This run uses the ASAP7 PDK with modified .lib files. The gates' delay, capacitance and power values were changed, so the results differ from those of the original ASAP7. The other PDK files (.lef, .gds, wire RC) are unchanged.

==> src/rtl/wrbuf_cntl_q.sv <==
// Write-back buffer controller: captures replaced dirty lines into ENTRIES slots
// and drains each one to memory as WORDS beats, with NC stores ordered behind them.
//
// state | meaning
// IDLE  | no memory request; waiting for a drainable line or an NC store
// REQ   | write-back beat request outstanding (beat counter selects the word)
// NC_WR | single-beat non-cacheable store request outstanding
// ERR   | one-cycle error report after an errored beat
module wrbuf_cntl_q #(
    parameter int WORDS   = 4,
    parameter int CAPC    = 2,
    parameter int ENTRIES = 2,
    parameter int PW      = (ENTRIES > 1) ? $clog2(ENTRIES) : 1
) (
    input  logic             clk,
    input  logic             reset_l,
    input  logic             repl_start,
    input  logic             drain_go,
    input  logic             nc_write_c,
    input  logic             normal_ack,
    input  logic             error_ack,
    input  logic             miss_idle,
    output logic [CAPC-1:0]  wb_ce,
    output logic [PW-1:0]    wb_wr_ptr,
    output logic [PW-1:0]    wb_rd_ptr,
    output logic [WORDS-1:0] wb_sel,
    output logic             repl_busy,
    output logic             wb_req,
    output logic             real_wb_req,
    output logic             nc_write_cyc,
    output logic             nc_stall,
    output logic             wb_idle,
    output logic             wb_full,
    output logic             wb_empty,
    output logic             wb_err,
    output logic             wb_ovf
);

    localparam int CW = (CAPC > 1) ? $clog2(CAPC) : 1;
    localparam int BW = $clog2(WORDS);
    localparam logic [CW-1:0] CAP_LAST  = CW'(CAPC - 1);
    localparam logic [BW-1:0] BEAT_LAST = BW'(WORDS - 1);
    localparam logic [PW-1:0] SLOT_LAST = PW'(ENTRIES - 1);
    localparam logic [PW:0]   CNT_FULL  = (PW + 1)'(ENTRIES);
    localparam logic [PW:0]   CNT_ONE   = (PW + 1)'(1);

    typedef enum logic [3:0] {
        IDLE  = 4'b0001,
        REQ   = 4'b0010,
        NC_WR = 4'b0100,
        ERR   = 4'b1000
    } state_t;

    state_t        state;
    logic [BW-1:0] beat;
    logic          cap_active;
    logic [CW-1:0] cap_cnt;
    logic [PW-1:0] wr_ptr;
    logic [PW-1:0] rd_ptr;
    logic [PW:0]   count;
    logic          go;
    logic          ovf;

    logic full;
    logic cap_done;
    logic drain_en;
    logic beat_adv;
    logic pop;
    logic nc_ok;

    function automatic logic [PW-1:0] ptr_inc(input logic [PW-1:0] p);
        return (p == SLOT_LAST) ? '0 : p + 1'b1;
    endfunction

    assign full     = (count == CNT_FULL);
    assign cap_done = cap_active && (cap_cnt == CAP_LAST);
    assign drain_en = (count != '0) && (go || drain_go || full);
    // Beat 0 waits for the miss machine so a write-back never races a line fill.
    assign beat_adv = normal_ack && ((beat != '0) || miss_idle);
    assign pop      = (state == REQ) && (error_ack || (beat_adv && (beat == BEAT_LAST)));
    assign nc_ok    = (state == IDLE) && (count == '0) && !cap_active && !drain_en;

    always_ff @(posedge clk or negedge reset_l) begin
        if (!reset_l) begin
            cap_active <= 1'b0;
            cap_cnt    <= '0;
            wr_ptr     <= '0;
            ovf        <= 1'b0;
        end else begin
            if (cap_active) begin
                cap_cnt <= cap_cnt + 1'b1;
                if (cap_done) begin
                    cap_active <= 1'b0;
                end
            end else if (repl_start && !full) begin
                cap_active <= 1'b1;
                cap_cnt    <= '0;
            end
            if (repl_start && full) begin
                ovf <= 1'b1;
            end
            if (cap_done) begin
                wr_ptr <= ptr_inc(wr_ptr);
            end
        end
    end

    always_ff @(posedge clk or negedge reset_l) begin
        if (!reset_l) begin
            count <= '0;
            go    <= 1'b0;
        end else begin
            case ({cap_done, pop})
                2'b10:   count <= count + 1'b1;
                2'b01:   count <= count - 1'b1;
                default: count <= count;
            endcase
            // A new drain_go wins over the clear so a grant for the next line is not lost.
            go <= drain_go || (go && !(pop && !cap_done && (count == CNT_ONE)));
        end
    end

    always_ff @(posedge clk or negedge reset_l) begin
        if (!reset_l) begin
            state  <= IDLE;
            beat   <= '0;
            rd_ptr <= '0;
        end else begin
            if (pop) begin
                rd_ptr <= ptr_inc(rd_ptr);
            end
            case (state)
                IDLE: begin
                    if (drain_en) begin
                        state <= REQ;
                        beat  <= '0;
                    end else if (nc_write_c && (count == '0) && !cap_active) begin
                        state <= NC_WR;
                    end
                end
                REQ: begin
                    if (error_ack) begin
                        state <= ERR;
                    end else if (beat_adv) begin
                        if (beat == BEAT_LAST) begin
                            state <= IDLE;
                        end
                        beat <= beat + 1'b1;
                    end
                end
                NC_WR: begin
                    if (error_ack) begin
                        state <= ERR;
                    end else if (normal_ack) begin
                        state <= IDLE;
                    end
                end
                default: state <= IDLE;
            endcase
        end
    end

    assign wb_ce        = cap_active ? (CAPC'(1) << cap_cnt) : '0;
    assign wb_wr_ptr    = wr_ptr;
    assign wb_rd_ptr    = rd_ptr;
    assign wb_sel       = (state == REQ) ? (WORDS'(1) << beat) : WORDS'(1);
    assign repl_busy    = cap_active;
    assign real_wb_req  = (state == REQ);
    assign nc_write_cyc = (state == NC_WR);
    assign wb_req       = (state == REQ) || (state == NC_WR);
    assign wb_err       = (state == ERR);
    assign wb_idle      = (state == IDLE);
    assign wb_full      = full;
    assign wb_empty     = (count == '0) && !cap_active;
    assign wb_ovf       = ovf;
    assign nc_stall     = nc_write_c && !nc_ok;

endmodule

==> config.mk <==
export PLATFORM = asap7
export DESIGN_NAME = wrbuf_cntl_q
export DESIGN_NICKNAME = d
export VERILOG_FILES = /design/src/rtl/wrbuf_cntl_q.sv
export SDC_FILE = /design/constraint.sdc
export NUM_CORES = 1
export LEC_CHECK = 0
export BC_NLDM_LIB_FILES = /design/modified/asap7sc7p5t_AO_RVT_FF_nldm_211120.lib /design/modified/asap7sc7p5t_INVBUF_RVT_FF_nldm_220122.lib /design/modified/asap7sc7p5t_OA_RVT_FF_nldm_211120.lib /design/modified/asap7sc7p5t_SIMPLE_RVT_FF_nldm_211120.lib /design/modified/asap7sc7p5t_SEQ_RVT_FF_nldm_220123.lib
export BUFFER_PORTS_ARGS = -buffer_cell BUFx2_ASAP7_75t_R
export CORE_MARGIN = 1
export CORE_UTILIZATION = 50
export CORNER = BC
export DETAILED_ROUTE_END_ITERATION = 10
export GPL_TIMING_DRIVEN = 0
export HOLD_SLACK_MARGIN = 5.0
export PLACE_DENSITY = 0.84
export SYNTH_ARGS = -nofsm -noshare
export SYNTH_HDL_FRONTEND = slang
export SYNTH_SLANG_ARGS = --single-unit
==> constraint.sdc <==
# times in ps, capacitances in fF
create_clock -name clk -period 430 [get_ports clk]
set_clock_uncertainty 10 [all_clocks]
set_input_delay 21.5 -clock clk [delete_from_list [all_inputs] [get_ports clk]]
set_output_delay 21.5 -clock clk [all_outputs]
set_load 3 [all_outputs]
==> asap7_excerpts/config.mk <==
# Some lines of asap7/config.mk
# A value set with ?= is a default, which the design's own settings replace.
export DONT_USE_CELLS          = *x1p*_ASAP7* *xp*_ASAP7*
export DONT_USE_CELLS          += SDF* ICG*
export IO_PLACER_H             ?= M4
export IO_PLACER_V             ?= M5
export MIN_ROUTING_LAYER       ?= M2
export MIN_CLK_ROUTING_LAYER   ?= M4
export MAX_ROUTING_LAYER       ?= M7
==> asap7_excerpts/tech.lef <==
# Some lines of asap7/lef/asap7_tech_1x_201209.lef
LAYER M2
  TYPE ROUTING ;
  DIRECTION HORIZONTAL ;
  WIDTH 0.018 ;
  PITCH 0.045 0.036 ;
END M2
LAYER M3
  TYPE ROUTING ;
  DIRECTION VERTICAL ;
  PITCH 0.036 ;
  WIDTH 0.018 ;
END M3
LAYER M4
  TYPE ROUTING ;
  DIRECTION HORIZONTAL ;
  PITCH 0.048 ;
  WIDTH 0.024 ;
END M4
LAYER M5
  TYPE ROUTING ;
  DIRECTION VERTICAL ;
  PITCH 0.048 ;
  WIDTH 0.024 ;
END M5
LAYER M6
  TYPE ROUTING ;
  DIRECTION HORIZONTAL ;
  PITCH 0.064 ;
  WIDTH 0.032 ;
END M6
LAYER M7
  TYPE ROUTING ;
  DIRECTION VERTICAL ;
  PITCH 0.064 ;
  WIDTH 0.032 ;
  TYPE ROUTING ;
  DIRECTION VERTICAL ;
END M7
# Some lines of asap7/lef/asap7sc7p5t_28_R_1x_220121a.lef
SITE asap7sc7p5t
  CLASS CORE ;
  SIZE 0.054 BY 0.270 ;
END asap7sc7p5t
==> asap7_excerpts/setRC.tcl <==
# Some lines of asap7/setRC.tcl
# Resistance in kohm and capacitance in fF, per um of wire. Final timing uses extracted values instead.
set_layer_rc -layer M2 -resistance 4.62311E-02 -capacitance 1.84542E-01
set_layer_rc -layer M3 -resistance 3.63251E-02 -capacitance 1.53955E-01
set_layer_rc -layer M4 -resistance 2.03083E-02 -capacitance 1.89434E-01
set_layer_rc -layer M5 -resistance 1.93005E-02 -capacitance 1.71593E-01
set_layer_rc -layer M6 -resistance 1.18619E-02 -capacitance 1.76146E-01
set_layer_rc -layer M7 -resistance 1.25311E-02 -capacitance 1.47030E-01
set_wire_rc -signal -resistance 3.23151E-02 -capacitance 1.73323E-01
set_wire_rc -clock -resistance 5.13971E-02 -capacitance 1.44549E-01
==> asap7_excerpts/modified/cells.lib <==
/* Modified .lib (not the original ASAP7 values) */
/* Excerpt of the modified library that the flow read. It holds, for a selection of cell families,
   the type with the most instances after synthesis (run 1). Some cells of the worst setup path
   after layout (run 1) are included. Delay tables are given for some arcs of that path, cut to the
   rows and columns near its slews and loads. The other tables are samples, cut to their first index
   points. Units and nominal conditions, the same in each file, are given once. Everything else is
   left out. */
/* /design/modified/asap7sc7p5t_AO_RVT_FF_nldm_211120.lib (modified) */
library (asap7sc7p5t_AO_RVT_FF_nldm_211120) {
  delay_model : table_lookup;
  capacitive_load_unit (1,ff);
  leakage_power_unit : "1pW";
  time_unit : "1ps";
  voltage_unit : "1V";
  input_threshold_pct_fall : 50;
  input_threshold_pct_rise : 50;
  nom_voltage : 0.77;
  output_threshold_pct_fall : 50;
  output_threshold_pct_rise : 50;
  slew_lower_threshold_pct_fall : 10;
  slew_lower_threshold_pct_rise : 10;
  slew_upper_threshold_pct_fall : 90;
  slew_upper_threshold_pct_rise : 90;
  lu_table_template (delay_template_7x7_x1) {
    variable_1 : input_net_transition;
    variable_2 : total_output_net_capacitance;
  }
  cell (AO21x1_ASAP7_75t_R) {
    area : 0.08748;
    leakage_power () {
      value : 68.0725;
    }
    pin (Y) {
      direction : output;
      function : "(A1 * A2) + (B)";
      timing () {
        related_pin : "A1";
        timing_sense : positive_unate;
        timing_type : combinational;
        cell_rise (delay_template_7x7_x1) {
          index_1 ("5, 10");
          index_2 ("0.72, 1.44, 2.88");
          values ( \
            "16.9816, 20.1143, 25.7255", \
            "18.1907, 21.3286, 26.9324" \
          );
        }
      }
    }
    pin (A1) {
      direction : input;
      capacitance : 0.508407;
    }
    pin (A2) {
      direction : input;
      capacitance : 0.520022;
    }
    pin (B) {
      direction : input;
      capacitance : 0.52026;
    }
  }
}
/* /design/modified/asap7sc7p5t_INVBUF_RVT_FF_nldm_220122.lib (modified) */
library (asap7sc7p5t_INVBUF_RVT_FF_nldm_211120) {
  lu_table_template (delay_template_7x7_x1) {
    variable_1 : input_net_transition;
    variable_2 : total_output_net_capacitance;
  }
  power_lut_template (power_template_7x7_x1) {
    variable_1 : input_transition_time;
    variable_2 : total_output_net_capacitance;
  }
  cell (BUFx2_ASAP7_75t_R) {
    area : 0.0729;
    pin (Y) {
      direction : output;
      function : "A";
      timing () {
        related_pin : "A";
        timing_sense : positive_unate;
        timing_type : combinational;
        cell_rise (delay_template_7x7_x1) {
          index_1 ("20, 40");
          index_2 ("2.88, 5.76");
          values ( \
            "26.3843, 31.951", \
            "31.5302, 37.1154" \
          );
        }
      }
    }
    pin (A) {
      direction : input;
      capacitance : 0.565501;
    }
  }
  cell (BUFx6f_ASAP7_75t_R) {
    area : 0.1458;
    leakage_power () {
      value : 255.711;
    }
    pin (Y) {
      direction : output;
      function : "A";
    }
    pin (A) {
      direction : input;
      capacitance : 1.3065;
    }
  }
  cell (INVx1_ASAP7_75t_R) {
    area : 0.04374;
    leakage_power () {
      value : 37.8348;
    }
    pin (Y) {
      direction : output;
      function : "!A";
      internal_power () {
        related_pin : "A";
        rise_power (power_template_7x7_x1) {
          index_1 ("5, 10");
          index_2 ("0.72, 1.44");
          values ( \
            "0.227926, 0.234743", \
            "0.219454, 0.223557" \
          );
        }
      }
    }
    pin (A) {
      direction : input;
      capacitance : 0.752088;
    }
  }
  cell (INVx5_ASAP7_75t_R) {
    area : 0.10206;
    pin (Y) {
      direction : output;
      function : "!A";
      timing () {
        related_pin : "A";
        timing_sense : negative_unate;
        timing_type : combinational;
        cell_rise (delay_template_7x7_x1) {
          index_1 ("20, 40");
          index_2 ("5.76, 11.52");
          values ( \
            "17.1196, 23.7087", \
            "22.6354, 31.5691" \
          );
        }
      }
    }
    pin (A) {
      direction : input;
      capacitance : 3.55126;
    }
  }
}
/* /design/modified/asap7sc7p5t_OA_RVT_FF_nldm_211120.lib (modified) */
library (asap7sc7p5t_OA_RVT_FF_nldm_211120) {
  lu_table_template (delay_template_7x7_x1) {
    variable_1 : input_net_transition;
    variable_2 : total_output_net_capacitance;
  }
  cell (OAI21x1_ASAP7_75t_R) {
    area : 0.11664;
    leakage_power () {
      value : 84.2486;
    }
    pin (Y) {
      direction : output;
      function : "(!A1 * !A2) + (!B)";
      timing () {
        related_pin : "A1";
        timing_sense : negative_unate;
        timing_type : combinational;
        cell_rise (delay_template_7x7_x1) {
          index_1 ("5, 10");
          index_2 ("0.72, 1.44, 2.88");
          values ( \
            "11.3599, 14.2147, 19.738", \
            "13.603, 16.4129, 21.9532" \
          );
        }
      }
    }
    pin (A1) {
      direction : input;
      capacitance : 1.05333;
    }
    pin (A2) {
      direction : input;
      capacitance : 0.917082;
    }
    pin (B) {
      direction : input;
      capacitance : 1.17206;
    }
  }
}
/* /design/modified/asap7sc7p5t_SIMPLE_RVT_FF_nldm_211120.lib (modified) */
library (asap7sc7p5t_SIMPLE_RVT_FF_nldm_250407) {
  lu_table_template (delay_template_7x7) {
    variable_1 : input_net_transition;
    variable_2 : total_output_net_capacitance;
  }
  power_lut_template (power_template_7x7) {
    variable_1 : input_transition_time;
    variable_2 : total_output_net_capacitance;
  }
  cell (AND2x2_ASAP7_75t_R) {
    area : 0.08748;
    cell_leakage_power : 120.634;
    leakage_power () {
      value : 120.634;
    }
    pin (Y) {
      direction : output;
      function : "(A * B)";
    }
    pin (A) {
      direction : input;
      capacitance : 0.627735;
    }
    pin (B) {
      direction : input;
      capacitance : 0.640482;
    }
  }
  cell (AND3x1_ASAP7_75t_R) {
    area : 0.08748;
    pin (Y) {
      direction : output;
      function : "(A * B * C)";
      timing () {
        related_pin : "C";
        timing_sense : positive_unate;
        timing_type : combinational;
        cell_rise (delay_template_7x7) {
          index_1 ("10, 20, 40");
          index_2 ("0.72, 1.44");
          values ( \
            "30.4448, 34.8914", \
            "32.4944, 36.9558", \
            "35.4478, 40.0338" \
          );
        }
      }
    }
    pin (A) {
      direction : input;
      capacitance : 0.725187;
    }
    pin (B) {
      direction : input;
      capacitance : 0.679816;
    }
    pin (C) {
      direction : input;
      capacitance : 0.716413;
    }
  }
  cell (NAND2x1_ASAP7_75t_R) {
    area : 0.08748;
    cell_leakage_power : 50.3857;
    leakage_power () {
      value : 50.3857;
    }
    pin (Y) {
      direction : output;
      function : "(!A) + (!B)";
      timing () {
        related_pin : "B";
        timing_sense : negative_unate;
        timing_type : combinational;
        cell_fall (delay_template_7x7) {
          index_1 ("20, 40");
          index_2 ("0.72, 1.44, 2.88, 5.76");
          values ( \
            "9.48335, 12.5479, 17.418, 25.1689", \
            "11.3575, 15.4702, 21.912, 31.9644" \
          );
        }
      }
    }
    pin (A) {
      direction : input;
      capacitance : 0.971082;
    }
    pin (B) {
      direction : input;
      capacitance : 0.972495;
    }
  }
  cell (NOR2x1_ASAP7_75t_R) {
    area : 0.08748;
    cell_leakage_power : 35.3221;
    leakage_power () {
      value : 35.3221;
    }
    pin (Y) {
      direction : output;
      function : "(!A * !B)";
      timing () {
        related_pin : "A";
        timing_sense : negative_unate;
        timing_type : combinational;
        cell_rise (delay_template_7x7) {
          index_1 ("5, 10");
          index_2 ("0.72, 1.44");
          values ( \
            "10.8458, 13.8654", \
            "12.7939, 15.91" \
          );
        }
      }
    }
    pin (A) {
      direction : input;
      capacitance : 0.958707;
    }
    pin (B) {
      direction : input;
      capacitance : 0.971687;
    }
  }
  cell (OR2x2_ASAP7_75t_R) {
    area : 0.08748;
    cell_leakage_power : 92.9151;
    leakage_power () {
      value : 92.9151;
    }
    pin (Y) {
      direction : output;
      function : "(A) + (B)";
    }
    pin (A) {
      direction : input;
      capacitance : 0.602825;
    }
    pin (B) {
      direction : input;
      capacitance : 0.600644;
    }
  }
  cell (OR3x2_ASAP7_75t_R) {
    area : 0.10206;
    pin (Y) {
      direction : output;
      function : "(A) + (B) + (C)";
      timing () {
        related_pin : "C";
        timing_sense : positive_unate;
        timing_type : combinational;
        cell_fall (delay_template_7x7) {
          index_1 ("20, 40");
          index_2 ("2.88, 5.76, 11.52");
          values ( \
            "52.0914, 60.3068, 74.0934", \
            "57.341, 65.6733, 79.5404" \
          );
        }
      }
    }
    pin (A) {
      direction : input;
      capacitance : 0.6873;
    }
    pin (B) {
      direction : input;
      capacitance : 0.643791;
    }
    pin (C) {
      direction : input;
      capacitance : 0.675578;
    }
  }
  cell (TIEHIx1_ASAP7_75t_R) {
    area : 0.04374;
    cell_leakage_power : 1.23673;
    leakage_power () {
      value : 1.23673;
    }
    pin (H) {
      direction : output;
      function : "1";
    }
  }
  cell (XNOR2x2_ASAP7_75t_R) {
    area : 0.16038;
    cell_leakage_power : 111.143;
    leakage_power () {
      value : 111.143;
    }
    pin (Y) {
      direction : output;
      function : "(A * B) + (!A * !B)";
      timing () {
        related_pin : "A";
        timing_sense : non_unate;
        timing_type : combinational;
        cell_rise (delay_template_7x7) {
          index_1 ("5, 10");
          index_2 ("1.44, 2.88, 5.76");
          values ( \
            "30.8956, 34.274, 40.3395", \
            "32.6171, 36.0036, 42.063" \
          );
        }
      }
      internal_power () {
        related_pin : "B";
        rise_power (power_template_7x7) {
          index_1 ("5, 10, 20");
          index_2 ("1.44, 2.88, 5.76");
          values ( \
            "2.02439, 2.05634, 2.08345", \
            "2.00505, 2.03509, 2.06386", \
            "1.99333, 2.02396, 2.053" \
          );
        }
      }
    }
    pin (A) {
      direction : input;
      capacitance : 0.984838;
    }
    pin (B) {
      direction : input;
      capacitance : 0.923049;
    }
  }
}
/* /design/modified/asap7sc7p5t_SEQ_RVT_FF_nldm_220123.lib (modified) */
library (asap7sc7p5t_SEQ_RVT_FF_nldm_220123) {
  lu_table_template (delay_template_7x7) {
    variable_1 : input_net_transition;
    variable_2 : total_output_net_capacitance;
  }
  power_lut_template (passive_power_template_7x1) {
    variable_1 : input_transition_time;
  }
  cell (DFFASRHQNx1_ASAP7_75t_R) {
    area : 0.37908;
    leakage_power () {
      value : 171.604;
    }
    pin (QN) {
      direction : output;
      function : "IQN";
      timing () {
        related_pin : "CLK";
        timing_sense : non_unate;
        timing_type : rising_edge;
        cell_rise (delay_template_7x7) {
          index_1 ("20, 40");
          index_2 ("2.88, 5.76, 11.52");
          values ( \
            "56.1006, 66.8443, 85.1524", \
            "60.461, 71.2039, 89.5046" \
          );
        }
      }
    }
    pin (CLK) {
      direction : input;
      capacitance : 0.548436;
      internal_power () {
        when : "(!D * !RESETN * !SETN * !QN)";
        rise_power (passive_power_template_7x1) {
          index_1 ("5, 10");
          values ( \
            "0.44823, 0.441744" \
          );
        }
      }
    }
    pin (D) {
      direction : input;
      capacitance : 0.679538;
    }
    pin (RESETN) {
      direction : input;
      capacitance : 0.875171;
    }
    pin (SETN) {
      direction : input;
      capacitance : 1.26926;
    }
    ff (IQN,IQNN) {
      clear : "!SETN";
      clocked_on : "CLK";
      next_state : "!D";
      preset : "!RESETN";
    }
  }
}
(results with the modified .lib)
# The excerpt's cells in the synthesized netlist (run 1)
[synth_cell_usage]
columns = ["cell_type", "n", "total_area_um2"]
rows = [
  ["INVx1", 15, 0.656],
  ["DFFASRHQNx1", 14, 5.307],
  ["AND2x2", 7, 0.612],
  ["NOR2x1", 6, 0.525],
  ["XNOR2x2", 5, 0.802],
  ["NAND2x1", 5, 0.437],
  ["OAI21x1", 4, 0.467],
  ["AND3x1", 4, 0.350],
  ["AO21x1", 4, 0.350],
  ["BUFx6f", 3, 0.437],
  ["OR2x2", 3, 0.262],
  ["BUFx2", 2, 0.146],
  ["INVx5", 1, 0.102],
  ["OR3x2", 1, 0.102],
  ["TIEHIx1", 1, 0.044],
  ["other types (14)", 20, 2.435],
  ["all cells", 95, 13.035],
]

# Worst setup path after layout (run 1), arc by arc
# Loads are pin plus wire capacitance. Wire resistance can move a delay away from a plain table lookup.
[layout_path_start]
path_kind = "register to output"
launch_clock_arrival_ps = 44.9
[layout_arcs]
columns = ["cell_type", "arc", "edges", "input_wire_delay_ps", "input_transition_ps", "fanout", "load_fF", "cell_delay_ps", "out_arrival_ps"]
rows = [
  ["DFFASRHQNx1", "CLK to QN", "rise to rise", 0.0, 28.0, 5, 4.18, 62.5, 107.4],
  ["NAND2x1", "B to Y", "rise to fall", 0.4, 39.9, 3, 2.67, 20.7, 128.5],
  ["OR3x2", "C to Y", "fall to fall", 0.3, 28.2, 3, 4.97, 59.9, 188.8],
  ["INVx5", "A to Y", "fall to rise", 0.6, 35.1, 9, 7.25, 23.2, 212.6],
  ["AND3x1", "C to Y", "rise to rise", 0.7, 29.5, 2, 1.43, 38.3, 251.6],
  ["BUFx2", "A to Y", "rise to rise", 0.1, 23.7, 1, 3.29, 28.0, 279.7],
]
[layout_path_end]
t_arrival_ps = 280.0
t_required_ps = 398.5
setup_slack_ps = 118.5

(results with the modified .lib)
==> results of run 1 <==
## per-stage QoR
step           hold slack [ps]  std cells
2_1_floorplan            -17.1        108
3_3_place_gp              23.3        169
3_5_place_dp              23.7        169
4_1_cts                   13.7        182
5_1_grt                   12.8        182
6_report                  13.9        182
## layout make-up
cell class	instances	area (um^2)	share of cell area, %
multi-input cells	57	6.14	35.1
flip-flops and latches	14	5.31	30.4
repair buffers	34	2.48	14.2
well taps	36	1.05	6.01
inverters	17	0.846	4.84
plain buffers	6	0.700	4.01
tie cells	14	0.612	3.51
clock buffers	4	0.335	1.92
## path summary, 6_finish.rpt
path	start	to	slack (ps)	cells past startpoint
worst max-delay path	state[3]	wb_sel[1]	118	5
worst min-delay path	nc_write_c	state[0]	14	4
worst max register to register	state[3]	beat[0]	136	6
worst min register to register	count[1]	count[1]	43	1
max in group asynchronous	reset_l	state[0]	350	4
min in group asynchronous	reset_l	go	20	4
## power by group through the flow
stage / registers, uW / logic, uW / clock network [uW]
after global routing: 111 / 226 / 34.9
after floorplan: 110 / 183 / 0
after global placement: 112 / 214 / 0
final: 110 / 217 / 32.7
after detailed placement: 112 / 216 / 0
after CTS: 110 / 218 / 33.1
## logic make-up (layout without fill, tap and decap cells)
family / count (synthesis) / after routing / synth area share (%)
xor gates and xnor gates: 6 / 6 / 7.49
buffers and inverters: 23 / 61 / 11.9
other: 1 / 14 / 0.336
DFF: 14 / 14 / 40.7
AOI/OAI and AO/OA: 17 / 17 / 15.3
and+or+nand+nor: 34 / 34 / 24.3
## synth_stat cells (3+ instances only)
| cell type | instances | area (um^2) |
|---|---|---|
| AOI21x1 | 3 | 0.350 |
| AND2x2 | 7 | 0.612 |
| NOR2x1 | 6 | 0.525 |
| OAI21x1 | 4 | 0.467 |
| INVx1 | 15 | 0.656 |
| BUFx6f | 3 | 0.437 |
| OR2x2 | 3 | 0.262 |
| AND4x2 | 3 | 0.350 |
| AO21x1 | 4 | 0.350 |
| DFFASRHQNx1 | 14 | 5.31 |
| XNOR2x2 | 5 | 0.802 |
| AND3x1 | 4 | 0.350 |
| NAND2x1 | 5 | 0.437 |
## registers in the layout, summed over array words and instances, names as in the netlist
signal / flops
cap_cnt: 1
repl_busy: 1
go: 1
beat: 2
wb_rd_ptr: 1
wb_ovf: 1
state: 4
count: 2
wb_wr_ptr: 1
## per-layer routing
metal | global-route usage (%) | wire length, um | vias to the layer above | part of all wire (%)
M6 | 0 | 0 | 0 | 0
M4 | 2.75 | 24 | 19 | 10
M3 | 12.4 | 116 | 59 | 50
M1 | - | - | 389 | -
M5 | 2.56 | 10 | 0 | 4.3
M7 | 0 | 0 | - | 0
M2 | 12.0 | 82 | 517 | 35
## critical path: cells and delay by family (launching register included)
kind | cells | cell delay, ps
and+or+nand+nor | 3 | 119
buffers and inverters | 2 | 51
DFF | 1 | 63
==> flow_metrics.py, run 1 <==
metrics = {
    "power_and_ir_drop": {
        "power_switching_uw": 126,
        "p_clk_share_pct": 9.1,
        "pwr_density_cell_nw_per_um2": 20600,
        "swShare_pct": 35.1,
        "intPower_uw": 233,
        "leakagePower_uw": 0.00912,
        "p_total_uw": 360,
        "p_seq_share_pct": 30.5,
        "combPwrFrac_pct": 60.4,
        "ir_drop_v": 0.00647,
    },
    "cells_and_area": {
        "final_cell_mix": "BUFx2 (39), INVx1 (15), DFFASRHQNx1 (14), TIEHIx1 (14), AND2x2 (7)",
        "syn2layout_area_growth_pct": 34.0,
        "insertedDiodeCount": 0,
        "final_util_pct": 70.8,
        "nets": 155,
        "drive_gt1_share_pct": 47.9,
        "final_area_um2": 17.5,
        "num-fill-cells": 145,
        "final_common_cell": "BUFx2",
    },
    "placement": {
        "gp_congestion": 0.531,
        "place_area_um2": 16.5,
        "dp_hpwl_um": 181,
        "port_buffers": 25,
        "dpl_worst_slack_ps": 142,
    },
    "die": {
        "die_x_um": 7.11,
        "die-area_um2": 50.5,
        "coreArea_um2": 24.7,
        "start_util_pct": 52.8,
        "ios": 26,
        "die_y_um": 7.11,
        "row_count": 18,
    },
    "critical_path": {
        "path_cells": "NAND2x1 > OR3x2 > INVx5 > AND3x1 > BUFx2",
        "cp_slowest_cell": "DFFASRHQNx1",
        "cp-start-kind": "flip-flop",
        "cpPeakStageDelay_ps": 63,
        "critical_path_arrival_ps": 280,
        "end_kind": "output port",
        "cp_max_fo": 9,
        "path_class": "flip-flop to output port",
        "critical_path_required_ps": 399,
    },
    "timing": {
        "max_freq_mhz": 3210,
        "finalSetupViolCount": 0,
        "period_share_pct": 72.5,
        "fin_crit_ps": 312,
        "hold_viol_final": 0,
        "tns_ps": 0,
        "relSlewSlack_pct": 78.6,
        "slew_viol_final": 0,
        "fin_ws_ps": 118,
        "worstMarginPinSlew_ps": 68.4,
        "rsz0062_at_grt": "false",
    },
    "outcome": {
        "outcome": "complete, no violations",
    },
    "yosys": {
        "ys_seq_elements": 14,
        "synth_top_flop_cell": "DFFASRHQNx1",
        "synth.distinct_cells": 29,
        "synthCells": 95,
        "seq_area_frac_synth_pct": 40.7,
        "synth_warnings": 1,
        "syn-cell-area_um2": 13.0,
        "avgSynthCellArea_um2": 0.137,
        "synth-async-reset-ratio_pct": 100,
    },
    "clocking": {
        "root_buffer": "BUFx2",
        "cts.sinks": 14,
        "cts_tree": "done",
        "cts_hold_buf": 9,
        "clkLatencyLatePin_ps": 45,
        "clk_transition_reported_paths_ps": 28,
        "ctsResizeCount": 0,
        "cts_setup_buffers": 0,
        "cts_buffers": 3,
        "htree_levels": 1,
        "cts_buffer_depth": 2,
    },
    "route": {
        "drtAntennaViolNets": 0,
        "wl_per_cell_um": 1.28,
        "drt-initial-drc-count": 17,
        "via_count": 984,
        "via_per_inst": 5.41,
        "drt_first_pass_iters": 2,
        "routed_wl_um": 233,
        "drc": 0,
    },
    "grt": {
        "grt_pass1_vias": 954,
        "grt_pass1_wl_um": 400,
        "grt-ovfl-total": 0,
        "grt_usage_pct": 6.08,
        "grt_max_degree": 15,
    },
    "job": {
        "max_cap_violations": 0,
    },
    "min_path": {
        "hp-class": "input port to flip-flop",
    },
}
Note: power is estimated with default switching activity, not from simulation.
==> run 2: changes to the inputs <==
clock period = 300 ps   (was 430 ps; I/O delays follow)
(results with the modified .lib)
==> run 2 against run 1 <==
  * First-iteration DRC count fell by 5.9%
  * Sequential power up 43%
  * Setup slack lost 120 ps
  * Die area unchanged
  * Cell count up 3.3%
  * Non-clock buffer count is 5 higher
==> flow_metrics.py, run 2 (synthesized netlist as in run 1, its figures left out) <==
metrics = {
    "cells_and_area": {
        "largest_reg_flops": 4,
        "final_cell_mix": "BUFx2 (38), INVx1 (15), DFFASRHQNx1 (14), TIEHIx1 (14), AND2x2 (7)",
        "syn2layout_area_growth_pct": 37.9,
        "nets": 161,
        "final_common_cell": "BUFx2",
        "drive_gt1_share_pct": 50.0,
        "top_regs": "state (4), beat (2), count (2)",
        "fin_cells": 188,
        "final_area_um2": 18.0,
        "insertedDiodeCount": 0,
        "top_register": "state",
    },
    "power_and_ir_drop": {
        "pwr_density_cell_nw_per_um2": 29300,
        "ir_drop_v": 0.00936,
        "p_total_uw": 527,
        "leakagePower_uw": 0.00978,
    },
    "placement": {
        "dp_hpwl_um": 181,
        "place_area_um2": 16.5,
        "dp_cells": 169,
        "dpl_worst_slack_ps": 11.7,
        "port_buffers": 25,
        "gp_congestion": 0.531,
    },
    "timing": {
        "rsz0062_at_grt": "true",
        "hold_slack_ps": 7.62,
        "relSlewSlack_pct": 78.8,
        "worstMarginPinSlew_ps": 67.9,
        "fin_crit_ps": 297,
        "fin_ws_ps": 2.79,
        "max_freq_mhz": 3360,
        "hold_viol_final": 0,
        "slew_viol_final": 0,
        "period_share_pct": 99.1,
        "finalSetupViolCount": 0,
    },
    "min_path": {
        "hp-class": "input port to flip-flop",
        "worstHoldStart": "nc_write_c",
        "hold-path-cell-count": 4,
    },
    "critical_path": {
        "crit_family": "simple AND/OR/NAND/NOR gates",
        "startpoint": "state[0]",
        "critical_path_required_ps": 275,
        "critical_path_arrival_ps": 272,
        "path_cells": "NAND2x1 > OR3x2 > INVx5 > AND3x1 > BUFx3",
        "cpPeakStageDelay_ps": 63,
        "cp-start-kind": "flip-flop",
        "path_class": "flip-flop to output port",
        "cp_slowest_cell": "OR3x2",
        "crit_buf_inv": 2,
        "r2r-start": "state[0]",
        "path_depth": 5,
        "rr_worst_depth": 6,
        "end_kind": "output port",
        "cp_max_fo": 5,
    },
    "die": {
        "die_y_um": 7.11,
        "ios": 26,
        "start_util_pct": 52.8,
        "coreArea_um2": 24.7,
        "die-area_um2": 50.5,
        "die_x_um": 7.11,
        "row_count": 18,
    },
    "route": {
        "drc": 0,
        "via_count": 1017,
        "drtAntennaViolNets": 0,
        "m4WireLength_um": 25,
        "wl_m2_um": 82,
        "wl_m3_um": 129,
        "routed_wl_um": 247,
        "drt-initial-drc-count": 16,
        "via_per_inst": 5.41,
        "wl_per_cell_um": 1.31,
        "drt_first_pass_iters": 2,
    },
    "grt": {
        "grt_usage_pct": 6.19,
        "grt_pass1_wl_um": 407,
        "grt-ovfl-total": 0,
        "grt_pass1_vias": 960,
        "grt_max_degree": 15,
    },
    "job": {
        "max_cap_violations": 0,
    },
    "clocking": {
        "cts.sinks": 14,
        "clk_transition_reported_paths_ps": 28,
        "cts_buffer_depth": 2,
        "root_buffer": "BUFx2",
        "clkLatencyLatePin_ps": 45,
        "htree_levels": 1,
        "cts_tree": "done",
        "cts_buffers": 3,
    },
    "outcome": {
        "outcome": "complete, no violations",
    },
}
[run 2: cell types whose count changed in the layout (fill, tap and decap cells not counted), sizes merged]
cell	before	now
BUF	44	49
INV	17	18
[run 2: path summary, 6_finish.rpt]
kind	slack (ps)	endpoint
worst max-delay path	3	wb_sel[1]
worst min-delay path	8	state[0]
worst max register to register	12	beat[0]
worst min register to register	43	count[1]
max in group asynchronous	227	state[0]
min in group asynchronous	13	go
[run 2: per-layer routing]
layer  up-vias  share of wire, %  track usage, %
M7           -                 0               0
M5           0               3.6            2.56
M3          59                52            12.9
M4          17                10            2.84
M1         401                 -               -
M6           0                 0               0
M2         540                33            12.0
[run 2: cell type report]
| type | count | area, um^2 |
|---|---|---|
| fill | 143 | 6.69 |
| multi-input combinational | 57 | 6.14 |
| sequential | 14 | 5.31 |
| timing repair buffer | 39 | 2.93 |
| tap | 36 | 1.05 |
| inverter | 17 | 0.846 |
| buffer | 6 | 0.700 |
| tie | 14 | 0.612 |
| clock buffer | 4 | 0.335 |
| timing repair inverter | 1 | 0.0583 |
[run 2: timing repair]
action / CTS / global route
setup buffers: 2 / 3
endpoints found under the hold margin: 20 / 0
hold buffers: 9 / 0
pin swaps: 0 / 1
gates cloned: 0 / 1
gates resized for setup: 0 / 1
endpoints found under the setup margin: 1 / 2
[run 2: report_power, final]
part           switching (uW)  internal, uW
sequential               21.2           135
clock                    25.7          21.3
combinational             138           186
total                     185           342
[run 2: worst register-to-register path, stage delays in order, from the launching register on]
cell	delay [ps]
DFFASRHQNx1	60
NAND2x1	19
OR3x2	63
INVx5	21
AO32x2	41
AND3x1	33
OR2x2	27
[run 2: per-stage QoR]
step                      util, %  TNS (ps)
after floorplan                 -         0
after global placement       66.8         0
after detailed placement     66.8         0
after CTS                    71.5         0
after global routing         72.9     -3.65
final                        72.9         0
==> run 3: changes to the inputs <==
ABC_AREA = 1   (was not set)
CORE_MARGIN = not set   (was 1)
PLACE_DENSITY = 0.83   (was 0.84)
(results with the modified .lib)
==> run 3 against run 2 <==
  * Fmax rose by 6.3%
  * Sequential share of layout area fell by 1.6 points
  * Critical path depth fell by 1
  * Worst hold slack improved by 1.1 ps
  * First-iteration DRC count rose by 75%
  * Global-route usage barely moved
  * Synthesized cell count rose by 17%
  * Die area rose by 8.9%
  * Sequential cell count did not move
  * Cell count rose by 5.3%
==> flow_metrics.py, run 3 <==
metrics = {
    "critical_path": {
        "path_class": "flip-flop to output port",
        "end_kind": "output port",
        "cp_max_fo": 4,
        "cp-start-kind": "flip-flop",
        "critical_path_arrival_ps": 255,
        "critical_path_required_ps": 275,
    },
    "placement": {
        "dp_hpwl_um": 214,
        "dpl_worst_slack_ps": 27.3,
        "dp_cells": 187,
        "gp_congestion": 0.513,
        "port_buffers": 25,
    },
    "cells_and_area": {
        "drive_gt1_share_pct": 39.4,
        "largest_reg_flops": 4,
        "syn2layout_area_growth_pct": 29.7,
        "nets": 169,
        "top_regs": "state (4), beat (2), count (2)",
        "top_register": "state",
        "final_cell_mix": "BUFx2 (37), INVx1 (18), DFFASRHQNx1 (14), TIEHIx1 (14), NAND2x1 (13)",
        "num-fill-cells": 139,
        "insertedDiodeCount": 0,
        "fin_cells": 198,
        "final_common_cell": "BUFx2",
    },
    "timing": {
        "relSlewSlack_pct": 78.8,
        "hold_viol_final": 0,
        "max_freq_mhz": 3580,
        "tns_ps": 0,
        "rsz0062_at_grt": "false",
        "fin_ws_ps": 20.3,
        "fin_crit_ps": 280,
        "slew_viol_final": 0,
        "finalSetupViolCount": 0,
        "worstMarginPinSlew_ps": 67.7,
        "period_share_pct": 93.2,
    },
    "clocking": {
        "cts_buffer_depth": 2,
        "root_buffer": "BUFx2",
        "cts.sinks": 14,
        "ctsResizeCount": 0,
        "clk_transition_reported_paths_ps": 27,
        "clkLatencyLatePin_ps": 45,
        "cts_tree": "done",
        "cts_buffers": 3,
        "htree_levels": 1,
    },
    "yosys": {
        "synth-async-reset-ratio_pct": 100,
        "avgSynthCellArea_um2": 0.132,
        "synth_warnings": 1,
        "synth_most_common_cell": "INVx1",
        "synth.top_cells.by_count": "INVx1 (18), DFFASRHQNx1 (14), NAND2x1 (13)",
        "synthCells": 111,
        "seq_area_frac_synth_pct": 36.2,
        "synth_top_area_share_pct": 36.2,
        "ys_seq_elements": 14,
        "syn-cell-area_um2": 14.7,
        "synth_top_flop_cell": "DFFASRHQNx1",
        "synth.distinct_cells": 29,
        "yosys.area.top_type": "DFFASRHQNx1",
        "synth_area_leaders": "DFFASRHQNx1 (36%), NAND2x1 (7.8%), OAI21x1 (6.4%), NAND3x1 (5.5%), INVx1 (5.4%)",
    },
    "grt": {
        "grt_max_degree": 15,
        "grt_usage_pct": 6.23,
        "grt_pass1_wl_um": 449,
        "grt-ovfl-total": 0,
        "grt_pass1_vias": 1110,
    },
    "route": {
        "drc": 0,
        "via_count": 1027,
        "drt-initial-drc-count": 28,
        "routed_wl_um": 255,
        "via_per_inst": 5.19,
        "drt_first_pass_iters": 2,
        "drtAntennaViolNets": 0,
        "wl_per_cell_um": 1.29,
    },
    "die": {
        "ios": 26,
        "die-area_um2": 55.0,
        "die_x_um": 7.41,
        "start_util_pct": 53.4,
        "coreArea_um2": 27.4,
        "die_y_um": 7.41,
        "row_count": 19,
    },
    "power_and_ir_drop": {
        "leakagePower_uw": 0.00904,
        "ir_drop_v": 0.0115,
        "pwr_density_cell_nw_per_um2": 29600,
    },
    "job": {
        "max_cap_violations": 0,
    },
    "outcome": {
        "outcome": "complete, no violations",
    },
    "min_path": {
        "hp-class": "input port to flip-flop",
    },
}
[run 3: changes by cell type after synthesis, moves of 3 or more]
cell,delta
NAND3x1,+5
NAND2x2,+5
AND2x2,-6
INVx2,+3
INVx1,+3
INVx3,+3
NAND2x1,+8
NOR2x1,+3
BUFx6f,-3
OAI21x1,+4
AND4x2,-3
AO21x1,+3
XNOR2x2,-4
[run 3: final cells by class]
class / count / area, um^2 / area share [%]
buffer: 2 / 0.146 / 0.767
clock buffer: 4 / 0.335 / 1.77
inverter: 26 / 1.36 / 7.14
multi-input combinational: 68 / 7.80 / 41.1
sequential: 14 / 5.31 / 27.9
tap: 38 / 1.11 / 5.83
tie: 14 / 0.612 / 3.22
timing repair buffer: 32 / 2.33 / 12.3
[run 3: through the flow]
stage	hold WS, ps	instance area (um^2)	utilization (%)	total power (uW)
after floorplan	-23.6	15.2	-	463
after global placement	17.0	18.2	66.2	512
after detailed placement	17.2	18.2	66.2	518
after CTS	7.33	19.0	69.3	565
after global routing	9.31	19.0	69.3	581
final	8.73	19.0	69.3	562
[run 3: cell families (layout without fill, tap and decap cells)]
group | after synthesis | count (layout) | share of synthesized area [%]
DFF | 14 | 14 | 36.2
buffers and inverters | 28 | 64 | 10.2
xor gates and xnor gates | 4 | 4 | 4.48
AOI/OAI and AO/OA | 20 | 20 | 14.7
other | 1 | 14 | 0.299
and+or+nand+nor | 44 | 44 | 34.0
[run 3: repair_timing]
item / CTS / global route
hold endpoints to repair: 19 / 0
setup buffers: 0 / 0
hold buffers: 7 / 0
[run 3: final timing paths]
kind	startpoint	end	slack (ps)	cells past startpoint
min	nc_write_c	state[0]	9	4
min reg2reg	go	go	49	2
max in group asynchronous	reset_l	state[0]	227	4
max	state[1]	nc_stall	20	4
min in group asynchronous	reset_l	go	15	4
max reg2reg	state[0]	count[1]	24	9
[run 3: per-layer routing]
metal,routed length [um],GRT usage (%)
M3,128,12.9
M6,0,0
M7,0,0
M5,16,3.21
M2,87,11.8
M4,23,2.49
[run 3: report_power, final]
group          switching [uW]  internal (uW)  total, uW
logic                     173            171        345
clock network            25.4           21.2       46.6
registers                33.1            138        171
total                     232            330        562
[run 3: worst max-delay path: stages, from the launching register on]
cell and delay [ps]:
DFFASRHQNx1 71, INVx4 19, OR3x2 62, OA21x2 33, BUFx2 24
